## src/rtl/stage_4.sv

```systemverilog
// MIPS execute stage: ALU, branch target, dest select, 32-cycle shift-add multiply, EX/MEM register.
// Latency 1 cycle (multiply 33); busy stalls upstream while a multiply is in progress; flush inserts a bubble.
module stage_4 (
   input  logic        clk,
   input  logic        rst_n,
   input  logic [31:0] PC,
   input  logic        reg_dest,
   input  logic        alu_src,
   input  logic        mem_to_reg,
   input  logic        reg_write,
   input  logic        mem_read,
   input  logic        mem_write,
   input  logic        branch,
   input  logic        alu0,
   input  logic        alu1,
   input  logic [4:0]  rt,
   input  logic [4:0]  rd,
   input  logic [15:0] imidiate,
   input  logic [5:0]  funct_code,
   input  logic [31:0] data_out1,
   input  logic [31:0] data_out2,
   input  logic        flush,
   output logic        busy,
   output logic [31:0] new_PC,
   output logic [31:0] new_alu_result,
   output logic        new_zero,
   output logic [31:0] new_write_data,
   output logic [4:0]  new_rd,
   output logic        new_mem_to_reg,
   output logic        new_reg_write,
   output logic        new_mem_read,
   output logic        new_mem_write,
   output logic        new_branch
);

   localparam logic [5:0] F_MULT = 6'h18;
   localparam logic [5:0] F_ADD  = 6'h20;
   localparam logic [5:0] F_SUB  = 6'h22;
   localparam logic [5:0] F_AND  = 6'h24;
   localparam logic [5:0] F_OR   = 6'h25;
   localparam logic [5:0] F_NOR  = 6'h27;
   localparam logic [5:0] F_SLT  = 6'h2A;

   typedef enum logic {IDLE, MUL} state_t;

   state_t      state_q, state_d;
   logic [4:0]  cnt_q, cnt_d;
   logic [31:0] acc_q, acc_d;
   logic [31:0] mcand_q, mcand_d;
   logic [31:0] mplier_q, mplier_d;

   logic [31:0] pc_q, res_q, wd_q;
   logic        zero_q;
   logic [4:0]  rd_q;
   logic        m2r_q, rw_q, mr_q, mw_q, br_q;

   logic [31:0] imm_ext, op_a, op_b, alu_res, mul_final, result;
   logic        is_mult, bubble;

   assign imm_ext = {{16{imidiate[15]}}, imidiate};
   assign op_a    = data_out1;
   assign op_b    = alu_src ? imm_ext : data_out2;
   assign is_mult = alu1 && !alu0 && (funct_code == F_MULT);

   always_comb begin
      alu_res = '0;
      case ({alu1, alu0})
         2'b01: alu_res = op_a - op_b;
         2'b10: begin
            case (funct_code)
               F_ADD:   alu_res = op_a + op_b;
               F_SUB:   alu_res = op_a - op_b;
               F_AND:   alu_res = op_a & op_b;
               F_OR:    alu_res = op_a | op_b;
               F_NOR:   alu_res = ~(op_a | op_b);
               F_SLT:   alu_res = ($signed(op_a) < $signed(op_b)) ? 32'd1 : 32'd0;
               default: alu_res = '0;
            endcase
         end
         default: alu_res = op_a + op_b;
      endcase
   end

   // Last partial product is folded in combinationally so the result lands on the 33rd edge.
   assign mul_final = acc_q + (mplier_q[0] ? mcand_q : 32'd0);
   assign result    = (state_q == MUL) ? mul_final : alu_res;

   assign busy   = !flush && (((state_q == IDLE) && is_mult) ||
                              ((state_q == MUL) && (cnt_q != 5'd31)));
   assign bubble = flush || busy;

   always_comb begin
      state_d  = state_q;
      cnt_d    = cnt_q;
      acc_d    = acc_q;
      mcand_d  = mcand_q;
      mplier_d = mplier_q;
      if (flush) begin
         state_d = IDLE;
      end else begin
         case (state_q)
            IDLE: begin
               if (is_mult) begin
                  state_d  = MUL;
                  mcand_d  = op_a;
                  mplier_d = op_b;
                  acc_d    = '0;
                  cnt_d    = '0;
               end
            end
            MUL: begin
               acc_d    = mul_final;
               mcand_d  = {mcand_q[30:0], 1'b0};
               mplier_d = {1'b0, mplier_q[31:1]};
               cnt_d    = cnt_q + 5'd1;
               if (cnt_q == 5'd31) state_d = IDLE;
            end
            default: state_d = IDLE;
         endcase
      end
   end

   always_ff @(posedge clk or negedge rst_n) begin
      if (!rst_n) begin
         state_q  <= IDLE;
         cnt_q    <= '0;
         acc_q    <= '0;
         mcand_q  <= '0;
         mplier_q <= '0;
      end else begin
         state_q  <= state_d;
         cnt_q    <= cnt_d;
         acc_q    <= acc_d;
         mcand_q  <= mcand_d;
         mplier_q <= mplier_d;
      end
   end

   // EX/MEM register: a bubble clears control only; data fields hold.
   always_ff @(posedge clk or negedge rst_n) begin
      if (!rst_n) begin
         pc_q   <= '0;
         res_q  <= '0;
         wd_q   <= '0;
         zero_q <= 1'b0;
         rd_q   <= '0;
         m2r_q  <= 1'b0;
         rw_q   <= 1'b0;
         mr_q   <= 1'b0;
         mw_q   <= 1'b0;
         br_q   <= 1'b0;
      end else if (bubble) begin
         m2r_q <= 1'b0;
         rw_q  <= 1'b0;
         mr_q  <= 1'b0;
         mw_q  <= 1'b0;
         br_q  <= 1'b0;
      end else begin
         pc_q   <= PC + {imm_ext[29:0], 2'b00};
         res_q  <= result;
         wd_q   <= data_out2;
         zero_q <= (result == 32'd0);
         rd_q   <= reg_dest ? rd : rt;
         m2r_q  <= mem_to_reg;
         rw_q   <= reg_write;
         mr_q   <= mem_read;
         mw_q   <= mem_write;
         br_q   <= branch;
      end
   end

   assign new_PC         = pc_q;
   assign new_alu_result = res_q;
   assign new_zero       = zero_q;
   assign new_write_data = wd_q;
   assign new_rd         = rd_q;
   assign new_mem_to_reg = m2r_q;
   assign new_reg_write  = rw_q;
   assign new_mem_read   = mr_q;
   assign new_mem_write  = mw_q;
   assign new_branch     = br_q;

endmodule

```

## config.mk

```make
export PLATFORM = ihp-sg13g2
export DESIGN_NAME = stage_4
export DESIGN_NICKNAME = d
export VERILOG_FILES = /design/src/rtl/stage_4.sv
export SDC_FILE = /design/constraint.sdc
export NUM_CORES = 1
export LEC_CHECK = 0
export BUFFER_PORTS_ARGS = -buffer_cell sg13g2_buf_2
export CAP_MARGIN = 20
export CELL_PAD_IN_SITES_DETAIL_PLACEMENT = 0
export CELL_PAD_IN_SITES_GLOBAL_PLACEMENT = 2
export CORE_MARGIN = 20
export CORE_UTILIZATION = 40
export CTS_CLUSTER_SIZE = 6
export DETAILED_ROUTE_END_ITERATION = 8
export PLACE_DENSITY = 0.95
export SLEW_MARGIN = 30
export SYNTH_ARGS = -nofsm -noshare
export SYNTH_HDL_FRONTEND = slang
export SYNTH_SLANG_ARGS = --single-unit
```

## constraint.sdc

```tcl
create_clock -name clk -period 9.42 [get_ports clk]
set_clock_uncertainty 0.15 [all_clocks]
set_input_delay 0.942 -clock clk [delete_from_list [all_inputs] [get_ports clk]]
set_output_delay 0.942 -clock clk [all_outputs]
set_load 0.01 [all_outputs]
```

==> results by group, run 1 <==
Power
  – Static Leak: 2990 nW
  – Power per Cell Area: 82.8 nW/µm²
  – Peak VDD IR: 1960 µV

Global routing
  – Largest net degree at the start of global routing: 9
  – All-Layer GR Usage: 10.6%
  – First-pass GRT wire length: 133 mm
  – Total gr overflow: 0
  – Vias in the first global route: 18200
  – Initial antenna violation count: 0

Clocking
  – H-tree depth: 3
  – Root Driver: buf_16
  – Post CTS Setup Buffer Count: 0
  – TritonCTS Buffers: 44
  – CTS Sinks: 209
  – Clock-pin slew on the worst setup and hold paths: 0.02 ns
  – # hold bufs at CTS: 0
  – Clock Latency Late Sink: 0.27 ns
  – CTS tree: built
  – Clock tree buffer depth: 3
  – Post_cts resized: 0

Synthesis
  – Post-synthesis mux area share: 5.91%
  – Post-Syn Nets: 2713
  – Distinct cell type count of the synthesized netlist: 37
  – Syn avg cell area: 12.9 µm²
  – Main flop type after synthesis: dfrbpq_1
  – Seq cells post-synth: 209
  – Area of the mapped netlist: 33200 µm²
  – Post-synthesis compound-gate area fraction: 21.8%
  – Share of the yosys chip area belonging to registers: 30.9%
  – Post-synthesis xor/xnor area fraction: 6.74%
  – Largest family of logic cells by synthesized area: simple AND/OR/NAND/NOR gates
  – Yosys warning count: 1
  – Simple-gate share of the synthesized area: 24.8%
  – Synth Instances: 2573

Place
  – Routability cong.: 0.538
  – Placed wire-length estimate: 72.5 mm
  – Port Buf Inserts: 247

Final layout
  – # diodes: 0
  – Final nets: 2899
  – Commonest non-fill, non-tap cell in the layout: nand2_1
  – Layout cell share with drive strength beyond 1: 11.5%
  – Commonest cells after routing, fill and taps aside: nand2_1, o21ai_1, buf_2, a21oi_1, buf_1
  – Area delta synth->final: 10.1%
  – Final design utilization: 44.8%

Floorplanning
  – Die Wd: 328 µm
  – Die H: 328 µm
  – Area of the core: 81500 µm²
  – N_taps: 0
  – Starting Density: 40.7%
  – Top Ports: 248
  – Die area: 108000 µm²
  – Site Rows: 75

Route
  – Metal4 wire len: 3.99 mm
  – Routed Antenna Nets: 0
  – Via/cell ratio: 6.77
  – Top sig layer: Metal5
  – Wire length per cell: 32.2 µm
  – WL Metal3: 39.6 mm
  – Routed Wire Length: 89.1 mm
  – Via count: 18700
  – Drt drc: 0
  – Metal2 wire length: 45.4 mm
  – DR pass1 iterations: 5
  – DR iter-0 viols: 1159

Setup path
  – Critical Path Fanout Max: 8
  – CP Launch Type: input port
  – Critical path class: input port to flop
  – Slowest CP cell: mux2_1
  – Worst path top cell family by delay: simple AND/OR/NAND/NOR gates
  – Crit-path cells: buf_2, buf_1, buf_1, mux2_1, xnor2_1, nor4_1, and2_1, nand2_1, nand2_1, a21oi_1, a21oi_1, or2_1, o21ai_1, a221oi_1, a22oi_1, or4_1, or4_1, nor4_1, nand3b_1, or4_1, o21ai_1
  – CP dominant cell by count: or4_1
  – CP endpoint kind: flop
  – Worst Path Required: 9.41 ns
  – Max incr delay on CP: 0.30 ns
  – Critical path buffers and inverters: 3
  – Crit path DAT: 4.51 ns

Run status
  – Outcome: finished, final reports clean

Run
  – Max-cap viol count: 0

Timing
  – Setup TNS: 0 ns
  – Worst slew pin tran: 0.556 ns
  – Max-fanout violation count: 0
  – Peak Freq: 221 MHz
  – Fin. Hold Viols: 0
  – Final slew viol count: 0
  – Period utilization: 47.9%
  – Max_slew headroom: 77.8%
  – RSZ-0062 raised after global routing: false
  – Final setup vio count: 0
  – Tmin final: 4.52 ns

Min path
  – Tightest Hold Check Type: flop to flop
-- synth_stat cells, types with 73 or more instances --
master      n  area, µm²
o21ai_1   292       2650
nor2_1    165       1200
and2_1     98        889
dfrbpq_1  209      10200
nor3_1     77        699
a21o_1     73        927
nand2_1   309       2240
buf_1     261       1890
nand3_1    74        671
xnor2_1   103       1500
mux2_1    108       1960
a21oi_1   233       2110
inv_1     100        544
-- cell type report --
class	instances	area, µm²
inverters	103	570
multi-input cells	1933	19700
flip-flops and latches	209	10200
repair buffers	468	3840
clock buffers	49	2220
clock inverters	1	5.44
fillers	5106	45000
-- path summary, 6_finish.rpt --
check                         endpoint         from  slack [ns]  cells after the start
max                           new_zero      alu_src        4.90                     21
min                        mplier_q[4]  mplier_q[4]        0.13                      2
max reg2reg                   new_zero  mplier_q[0]        5.43                     19
min reg2reg                mplier_q[4]  mplier_q[4]        0.13                      2
max in group asynchronous    new_PC[5]        rst_n        6.94                      7
min in group asynchronous     acc_q[9]        rst_n        0.94                      2
-- worst min-delay path, delay by kind of cell, from the launching register on --
family | cells | cell delay (ns)
AO/OA/AOI/OAI | 1 | 0.04
flip-flops | 1 | 0.17
AND/OR/NAND/NOR | 1 | 0.03
-- metal layers --
layer | track usage [%] | up-vias
Metal5 | 0.0191 | -
Metal2 | 26.1 | 8802
Metal1 | - | 9278
Metal4 | 0.174 | 13
Metal3 | 17.0 | 621
-- stage by stage --
stage	std cells	cell area (µm²)	worst slack (ns)	total power, mW	hold slack (ns)
after global routing	2763	36500	4.64	3.13	0.144
after detailed placement	2713	34300	4.68	1.93	0.126
final	2763	36500	4.90	3.03	0.127
after floorplan	2573	33200	5.71	1.74	0.111
after global placement	2713	34300	4.78	1.92	0.121
after CTS	2763	36500	4.98	3.03	0.132
-- logic make-up (layout without fill, tap and decap cells) --
group / after synthesis / count (layout)
AOI/OAI and AO/OA: 722 / 722
xor gates and xnor gates: 154 / 154
buffers and inverters: 431 / 621
DFF: 209 / 209
muxes: 108 / 108
and+or+nand+nor: 949 / 949
-- report_power, final --
group          internal (mW)  total [mW]  switching, mW
clock network          0.755        1.09          0.337
registers               1.32        1.37         0.0514
logic                  0.226       0.557          0.331
total                   2.30        3.03          0.719
Power figures use the tool's default switching activity.
==> inputs of run 2 (changes only) <==
--- a/config.mk
+++ b/config.mk
@@ -10,10 +10,10 @@
 export CELL_PAD_IN_SITES_DETAIL_PLACEMENT = 0
 export CELL_PAD_IN_SITES_GLOBAL_PLACEMENT = 2
 export CORE_MARGIN = 20
-export CORE_UTILIZATION = 40
+export CORE_UTILIZATION = 34
 export CTS_CLUSTER_SIZE = 6
 export DETAILED_ROUTE_END_ITERATION = 8
-export PLACE_DENSITY = 0.95
+export PLACE_DENSITY = 0.88
 export SLEW_MARGIN = 30
 export SYNTH_ARGS = -nofsm -noshare
 export SYNTH_HDL_FRONTEND = slang
==> constraint.sdc (replaced) <==
create_clock -name clk -period 3.9 [get_ports clk]
set_clock_uncertainty 0.15 [all_clocks]
set_input_delay 0.39 -clock clk [delete_from_list [all_inputs] [get_ports clk]]
set_output_delay 0.39 -clock clk [all_outputs]
set_load 0.01 [all_outputs]
==> run 2 against run 1 <==
Sequential power is 140% higher. Final cell count rose by 1.7%. Critical path depth stayed put. Worst setup slack worse by 4.7 ns. Critical endpoint unchanged. Highest routed layer unchanged.
==> results by group, run 2 (synthesized netlist as in run 1, its figures left out) <==
Global routing
  – Initial antenna violation count: 0 (unchanged)
  – Largest net degree at the start of global routing: 9 (unchanged)
  – Vias in the first global route: 18500 (+2.1%)
  – First-pass GRT wire length: 136 mm (+2.3%)
  – Total gr overflow: 0 (unchanged)
  – All-Layer GR Usage: 9.44% (-1.1 points)

Final layout
  – Layout cell share with drive strength beyond 1: 11.6% (+0.12 points)
  – # diodes: 0 (unchanged)
  – Cell Count, Final, Fillers Out: 2811 (+1.7%)
  – Fill cell count: 6179 (+21%)
  – Commonest cells after routing, fill and taps aside: nand2_1, o21ai_1, buf_1, buf_2, a21oi_1
  – Final nets: 2947 (+1.7%)
  – Multi-input gate area: 19700 µm² (unchanged)
  – Post-route cell area: 36900 µm² (+1.0%)
  – Register area: 10200 µm² (about the same)
  – Area delta synth->final: 11.2%
  – Commonest non-fill, non-tap cell in the layout: nand2_1

Setup path
  – Worst Path Required: 3.90 ns (-5.51 ns)
  – Max incr delay on CP: 0.36 ns (+0.06 ns)
  – CP endpoint kind: flop
  – Slowest CP cell: a221oi_1
  – Crit path DAT: 3.69 ns (-0.82 ns)
  – Critical Path Fanout Max: 8 (unchanged)
  – Critical path class: input port to flop
  – CP Launch Type: input port
  – Crit-path cells: buf_2, buf_2, buf_2, buf_1, and2_1, a21oi_1, nor4_2, a22oi_1, and2_1, a221oi_1, or4_1, a221oi_1, a221oi_1, a21oi_2, and2_1, nor4_2, nor2_1, nor2_1, a22oi_1, or4_1, o21ai_1

Floorplanning
  – Die area: 124000 µm² (+15%)
  – Die Wd: 352 µm (+7.4%)
  – N_taps: 0 (unchanged)
  – Top Ports: 248 (unchanged)
  – Die H: 352 µm (+7.4%)
  – Area of the core: 95500 µm² (+17%)
  – Starting Density: 34.7% (-6.0 points)
  – Site Rows: 81 (+8.0%)

Timing
  – Final slew viol count: 0 (unchanged)
  – Peak Freq: 271 MHz
  – Max-fanout violation count: 0 (unchanged)
  – Worst slew pin tran: 0.647 ns (+0.0907 ns)
  – Tmin final: 3.69 ns
  – Period utilization: 94.6%
  – Setup TNS: 0 ns (unchanged)
  – Final setup vio count: 0 (unchanged)
  – WHS: 0.119 ns (-0.00845 ns)
  – RSZ-0062 raised after global routing: false
  – Fin. Hold Viols: 0 (unchanged)
  – Max_slew headroom: 74.2% (-3.6 points)

Min path
  – Tightest Hold Check Type: input port to flop

Power
  – Power Total: 7.35 mW (+140%)
  – Power per Cell Area: 199 nW/µm² (+140%)
  – Peak VDD IR: 13700 µV (+600%)
  – Static Leak: 3850 nW (+29%)

Route
  – Drt drc: 0 (unchanged)
  – Via count: 18600 (-0.69%)
  – Routed Wire Length: 91.3 mm (+2.6%)
  – Routed Antenna Nets: 0 (unchanged)
  – DR pass1 iterations: 5 (unchanged)
  – DR iter-0 viols: 1011 (-13%)
  – Wire length per cell: 32.5 µm (+0.81%)
  – Via/cell ratio: 6.61 (-2.4%)

Clocking
  – Clock-pin slew on the worst setup and hold paths: 0.02 ns (about the same)
  – CTS tree: built
  – TritonCTS Buffers: 44 (unchanged)
  – Root Driver: buf_16
  – # hold bufs at CTS: 0 (unchanged)
  – CTS Sinks: 209 (unchanged)
  – Clock tree buffer depth: 3 (unchanged)
  – Clock Latency Late Sink: 0.28 ns (about the same)
  – H-tree depth: 3 (unchanged)

Run status
  – Outcome: finished, final reports clean

Place
  – Port Buf Inserts: 247 (unchanged)
  – Routability cong.: 0.543 (+0.93%)
  – Area after DPL: 34600 µm² (+0.95%)
  – Post-Place Cells: 2754 (+1.5%)
  – Placed wire-length estimate: 74.8 mm (+3.2%)

Run
  – Max-cap viol count: 0 (unchanged)
## run 2: cell count changes in the layout (fill, tap and decap cells not counted), sizes merged
cell and change:
buf +48
## run 2: worst paths after layout
| path | start | end | slack (ns) | cells past startpoint |
|---|---|---|---|---|
| max in group asynchronous | rst_n | new_alu_result[19] | 2.31 | 5 |
| worst max-delay path | alu_src | new_zero | 0.21 | 21 |
| worst min-delay path | mem_to_reg | new_mem_to_reg | 0.12 | 2 |
| min in group asynchronous | rst_n | mplier_q[12] | 0.30 | 1 |
| worst max register to register | mcand_q[0] | new_zero | 0.28 | 19 |
| worst min register to register | new_alu_result[24] | new_alu_result[24] | 0.13 | 2 |
## run 2: cell type report
type	count	share of cell area [%]
Sequential cell	209	27.7
Clock inverter	1	0.0147
Clock buffer	49	6.02
Inverter	103	1.54
Timing Repair Buffer	516	11.4
Multi-Input combinational cell	1933	53.2
## run 2: through the flow
stage	util, %	setup WS, ns
2_1_floorplan	-	0.744
3_3_place_gp	36.2	0.0327
3_5_place_dp	36.2	-0.0552
4_1_cts	38.6	0.0339
5_1_grt	38.6	0.0158
6_report	38.6	0.210
## run 2: layer usage
metal	vias up	wire length, µm	global-route usage [%]
Metal3	483	45300	17.0
Metal5	-	142	0.0442
Metal1	9407	-	-
Metal4	14	2990	0.191
Metal2	8681	42900	20.8
## run 2: timing repair
item | 4_1_cts | 5_1_grt
setup buffers | 0 | 7
setup endpoints to repair | 0 | 3
resized for setup | 0 | 1
## run 2: critical path, delay by kind of cell
| kind | cells | cell delay, ns |
|---|---|---|
| buf+inv | 4 | 0.50 |
| simple gates | 9 | 1.40 |
| compound gates | 8 | 1.39 |
## run 2: report_power, final
part	total (mW)	internal, mW	switching (mW)
Sequential	3.31	3.20	0.116
Combinational	1.39	0.563	0.822
Clock	2.65	1.82	0.827
==> inputs of run 3 (changes only) <==
--- a/config.mk
+++ b/config.mk
@@ -14,6 +14,7 @@
 export CTS_CLUSTER_SIZE = 6
 export DETAILED_ROUTE_END_ITERATION = 8
 export PLACE_DENSITY = 0.88
+export REMOVE_ABC_BUFFERS = 1
 export SLEW_MARGIN = 30
 export SYNTH_ARGS = -nofsm -noshare
 export SYNTH_HDL_FRONTEND = slang
==> run 3 against run 2 <==
Worst setup slack lost 0.0037 ns. Via count down 0.80%. First-iteration DRC count grew 0.69%. Non-clock buffer count is 2 higher. Critical path depth rose by 1. Sequential share of layout area hardly changed. Clock power hardly changed. Die area unchanged. Power is 0.43% lower. Worst hold slack worse by 0.0077 ns. Utilization hardly changed. Sequential cell count is the same.
==> results by group, run 3 (synthesized netlist as in run 1, its figures left out) <==
Timing
  – RSZ-0062 raised after global routing: false
  – WHS: 0.111 ns (-0.00768 ns)
  – Worst slew pin tran: 0.382 ns (-0.265 ns)
  – Max_slew headroom: 84.8% (+11 points)
  – Max-fanout violation count: 0 (unchanged)
  – Tmin final: 3.69 ns (+0.00370 ns)
  – Period utilization: 94.7% (+0.095 points)
  – Final setup vio count: 0 (unchanged)
  – Fin. Hold Viols: 0 (unchanged)
  – Final slew viol count: 0 (unchanged)
  – Peak Freq: 271 MHz (about the same)

Final layout
  – Area delta synth->final: 11.3% (about the same)
  – Post-route cell area: 36900 µm² (about the same)
  – Fill cell count: 6192 (+0.21%)
  – # diodes: 0 (unchanged)
  – Multi-input gate area: 19700 µm² (unchanged)
  – Layout cell share with drive strength beyond 1: 11.8% (+0.21 points)
  – Final design utilization: 38.7% (about the same)
  – Cell Count, Final, Fillers Out: 2813 (+0.071%)
  – Commonest non-fill, non-tap cell in the layout: nand2_1
  – Final nets: 2949 (+0.068%)
  – Commonest cells after routing, fill and taps aside: nand2_1, o21ai_1, buf_2, buf_1, a21oi_1
  – Register area: 10200 µm² (about the same)

Global routing
  – Total gr overflow: 0 (unchanged)
  – First-pass GRT wire length: 134 mm (-1.5%)
  – Vias in the first global route: 18500 (-0.46%)
  – All-Layer GR Usage: 9.30% (-0.13 points)
  – Largest net degree at the start of global routing: 9 (unchanged)
  – Initial antenna violation count: 0 (unchanged)

Floorplanning
  – Die H: 352 µm (unchanged)
  – Starting Density: 34.7% (unchanged)
  – Die area: 124000 µm² (unchanged)
  – Top Ports: 248 (unchanged)
  – Area of the core: 95500 µm² (unchanged)
  – Die Wd: 352 µm (unchanged)
  – N_taps: 0 (unchanged)
  – Site Rows: 81 (unchanged)

Route
  – Drt drc: 0 (unchanged)
  – Routed Antenna Nets: 0 (unchanged)
  – Via count: 18400 (-0.80%)
  – Routed Wire Length: 90.5 mm (-0.88%)
  – Wire length per cell: 32.2 µm (-0.95%)
  – DR pass1 iterations: 4 (-1)
  – Via/cell ratio: 6.55 (-0.87%)
  – DR iter-0 viols: 1018 (+0.69%)

Clocking
  – TritonCTS Buffers: 44 (unchanged)
  – CTS Sinks: 209 (unchanged)
  – # hold bufs at CTS: 0 (unchanged)
  – Clock-pin slew on the worst setup and hold paths: 0.02 ns (about the same)
  – Clock tree buffer depth: 3 (unchanged)
  – H-tree depth: 3 (unchanged)
  – CTS tree: built
  – Root Driver: buf_16
  – Clock Latency Late Sink: 0.28 ns (about the same)

Setup path
  – Reg2Reg Setup Slack: 0.31 ns (+0.03 ns)
  – Critical Path Fanout Max: 8 (unchanged)
  – Worst R2R Path Depth: 21 (+2)
  – Critical path class: input port to flop
  – R2r startpoint: mplier_q[0]
  – Worst path top cell family by delay: simple AND/OR/NAND/NOR gates
  – Crit-path cells: buf_2, buf_4, buf_8, mux2_1, xnor2_1, nand3_1, buf_1, a221oi_1, o21ai_1, nand3_1, a21oi_1, o21ai_1, nand2_1, a21o_1, a221oi_1, nor4_1, a21o_1, or4_1, nor4_1, nand3b_1, or4_1, o21ai_1
  – Max incr delay on CP: 0.26 ns (-0.10 ns)
  – Slowest CP cell: nor4_1
  – Worst Path Required: 3.89 ns (about the same)
  – CP endpoint kind: flop
  – Critical R2R Capture: new_zero
  – CP Launch Type: input port
  – Critical path buffers and inverters: 4 (unchanged)
  – Crit path DAT: 3.69 ns (about the same)
  – CP dominant cell by count: o21ai_1

Power
  – Power per Cell Area: 198 nW/µm² (-0.53%)
  – Static Leak: 3840 nW (-0.17%)
  – Peak VDD IR: 4660 µV (-66%)
  – Power Total: 7.32 mW (-0.43%)

Place
  – Routability cong.: 0.556 (+2.4%)
  – Area after DPL: 34600 µm² (about the same)
  – Post-Place Cells: 2754 (unchanged)
  – Placed wire-length estimate: 74.1 mm (-1.0%)
  – Port Buf Inserts: 247 (unchanged)

Min path
  – Hold path endpoint: new_mem_read
  – Tightest Hold Check Type: input port to flop
  – Min-delay src: mem_read
  – Cells on Worst Hold Path: 2 (unchanged)

Run
  – Max-cap viol count: 0 (unchanged)

Run status
  – Outcome: finished, final reports clean
[run 3: cell types whose count changed in the layout (fill, tap and decap cells not counted)]
cell      previous run  this run
buf_4                0         2
buf_1              261       256
dfrbpq_2             1         0
buf_2              254       259
dfrbpq_1           208       209
[run 3: power breakdown]
part / internal (mW) / switching (mW)
logic: 0.564 / 0.810
registers: 3.20 / 0.113
clock network: 1.82 / 0.811
[run 3: stage by stage]
step / setup slack [ns] / TNS (ns)
after global placement: 0.0390 / 0
after global routing: 0.00656 / 0
after detailed placement: -0.0235 / -0.0235
after CTS: 0.292 / 0
final: 0.207 / 0
after floorplan: -2.71 / -220.52
[run 3: layout make-up]
type	instances	area share [%]
flip-flops and latches	209	27.7
multi-input cells	1933	53.2
clock inverters	1	0.0147
repair buffers	518	11.5
clock buffers	49	6.02
inverters	103	1.54
[run 3: metal layers]
| metal | vias up | GRT usage [%] | routed length (µm) |
|---|---|---|---|
| Metal5 | - | 0.00553 | 69 |
| Metal4 | 14 | 0.136 | 3070 |
| Metal3 | 543 | 16.9 | 45100 |
| Metal2 | 8491 | 20.5 | 42300 |
| Metal1 | 9389 | - | - |
[run 3: worst max path at each step]
stage | startpoint | endpoint | slack (ns) | depth (start not counted)
2_1_floorplan | state_q | new_zero | -2.71 | 13
3_3_place_gp | alu_src | new_zero | 0.04 | 23
3_5_place_dp | alu_src | new_zero | -0.02 | 23
4_1_cts | mplier_q[0] | new_zero | 0.29 | 20
5_1_grt | alu_src | new_zero | 0.007 | 22
6_report | alu_src | new_zero | 0.21 | 22
[run 3: what timing repair did]
| item | CTS | global route |
|---|---|---|
| setup endpoints to repair | 0 | 3 |
| setup buffers | 0 | 9 |
| resized for setup | 0 | 2 |
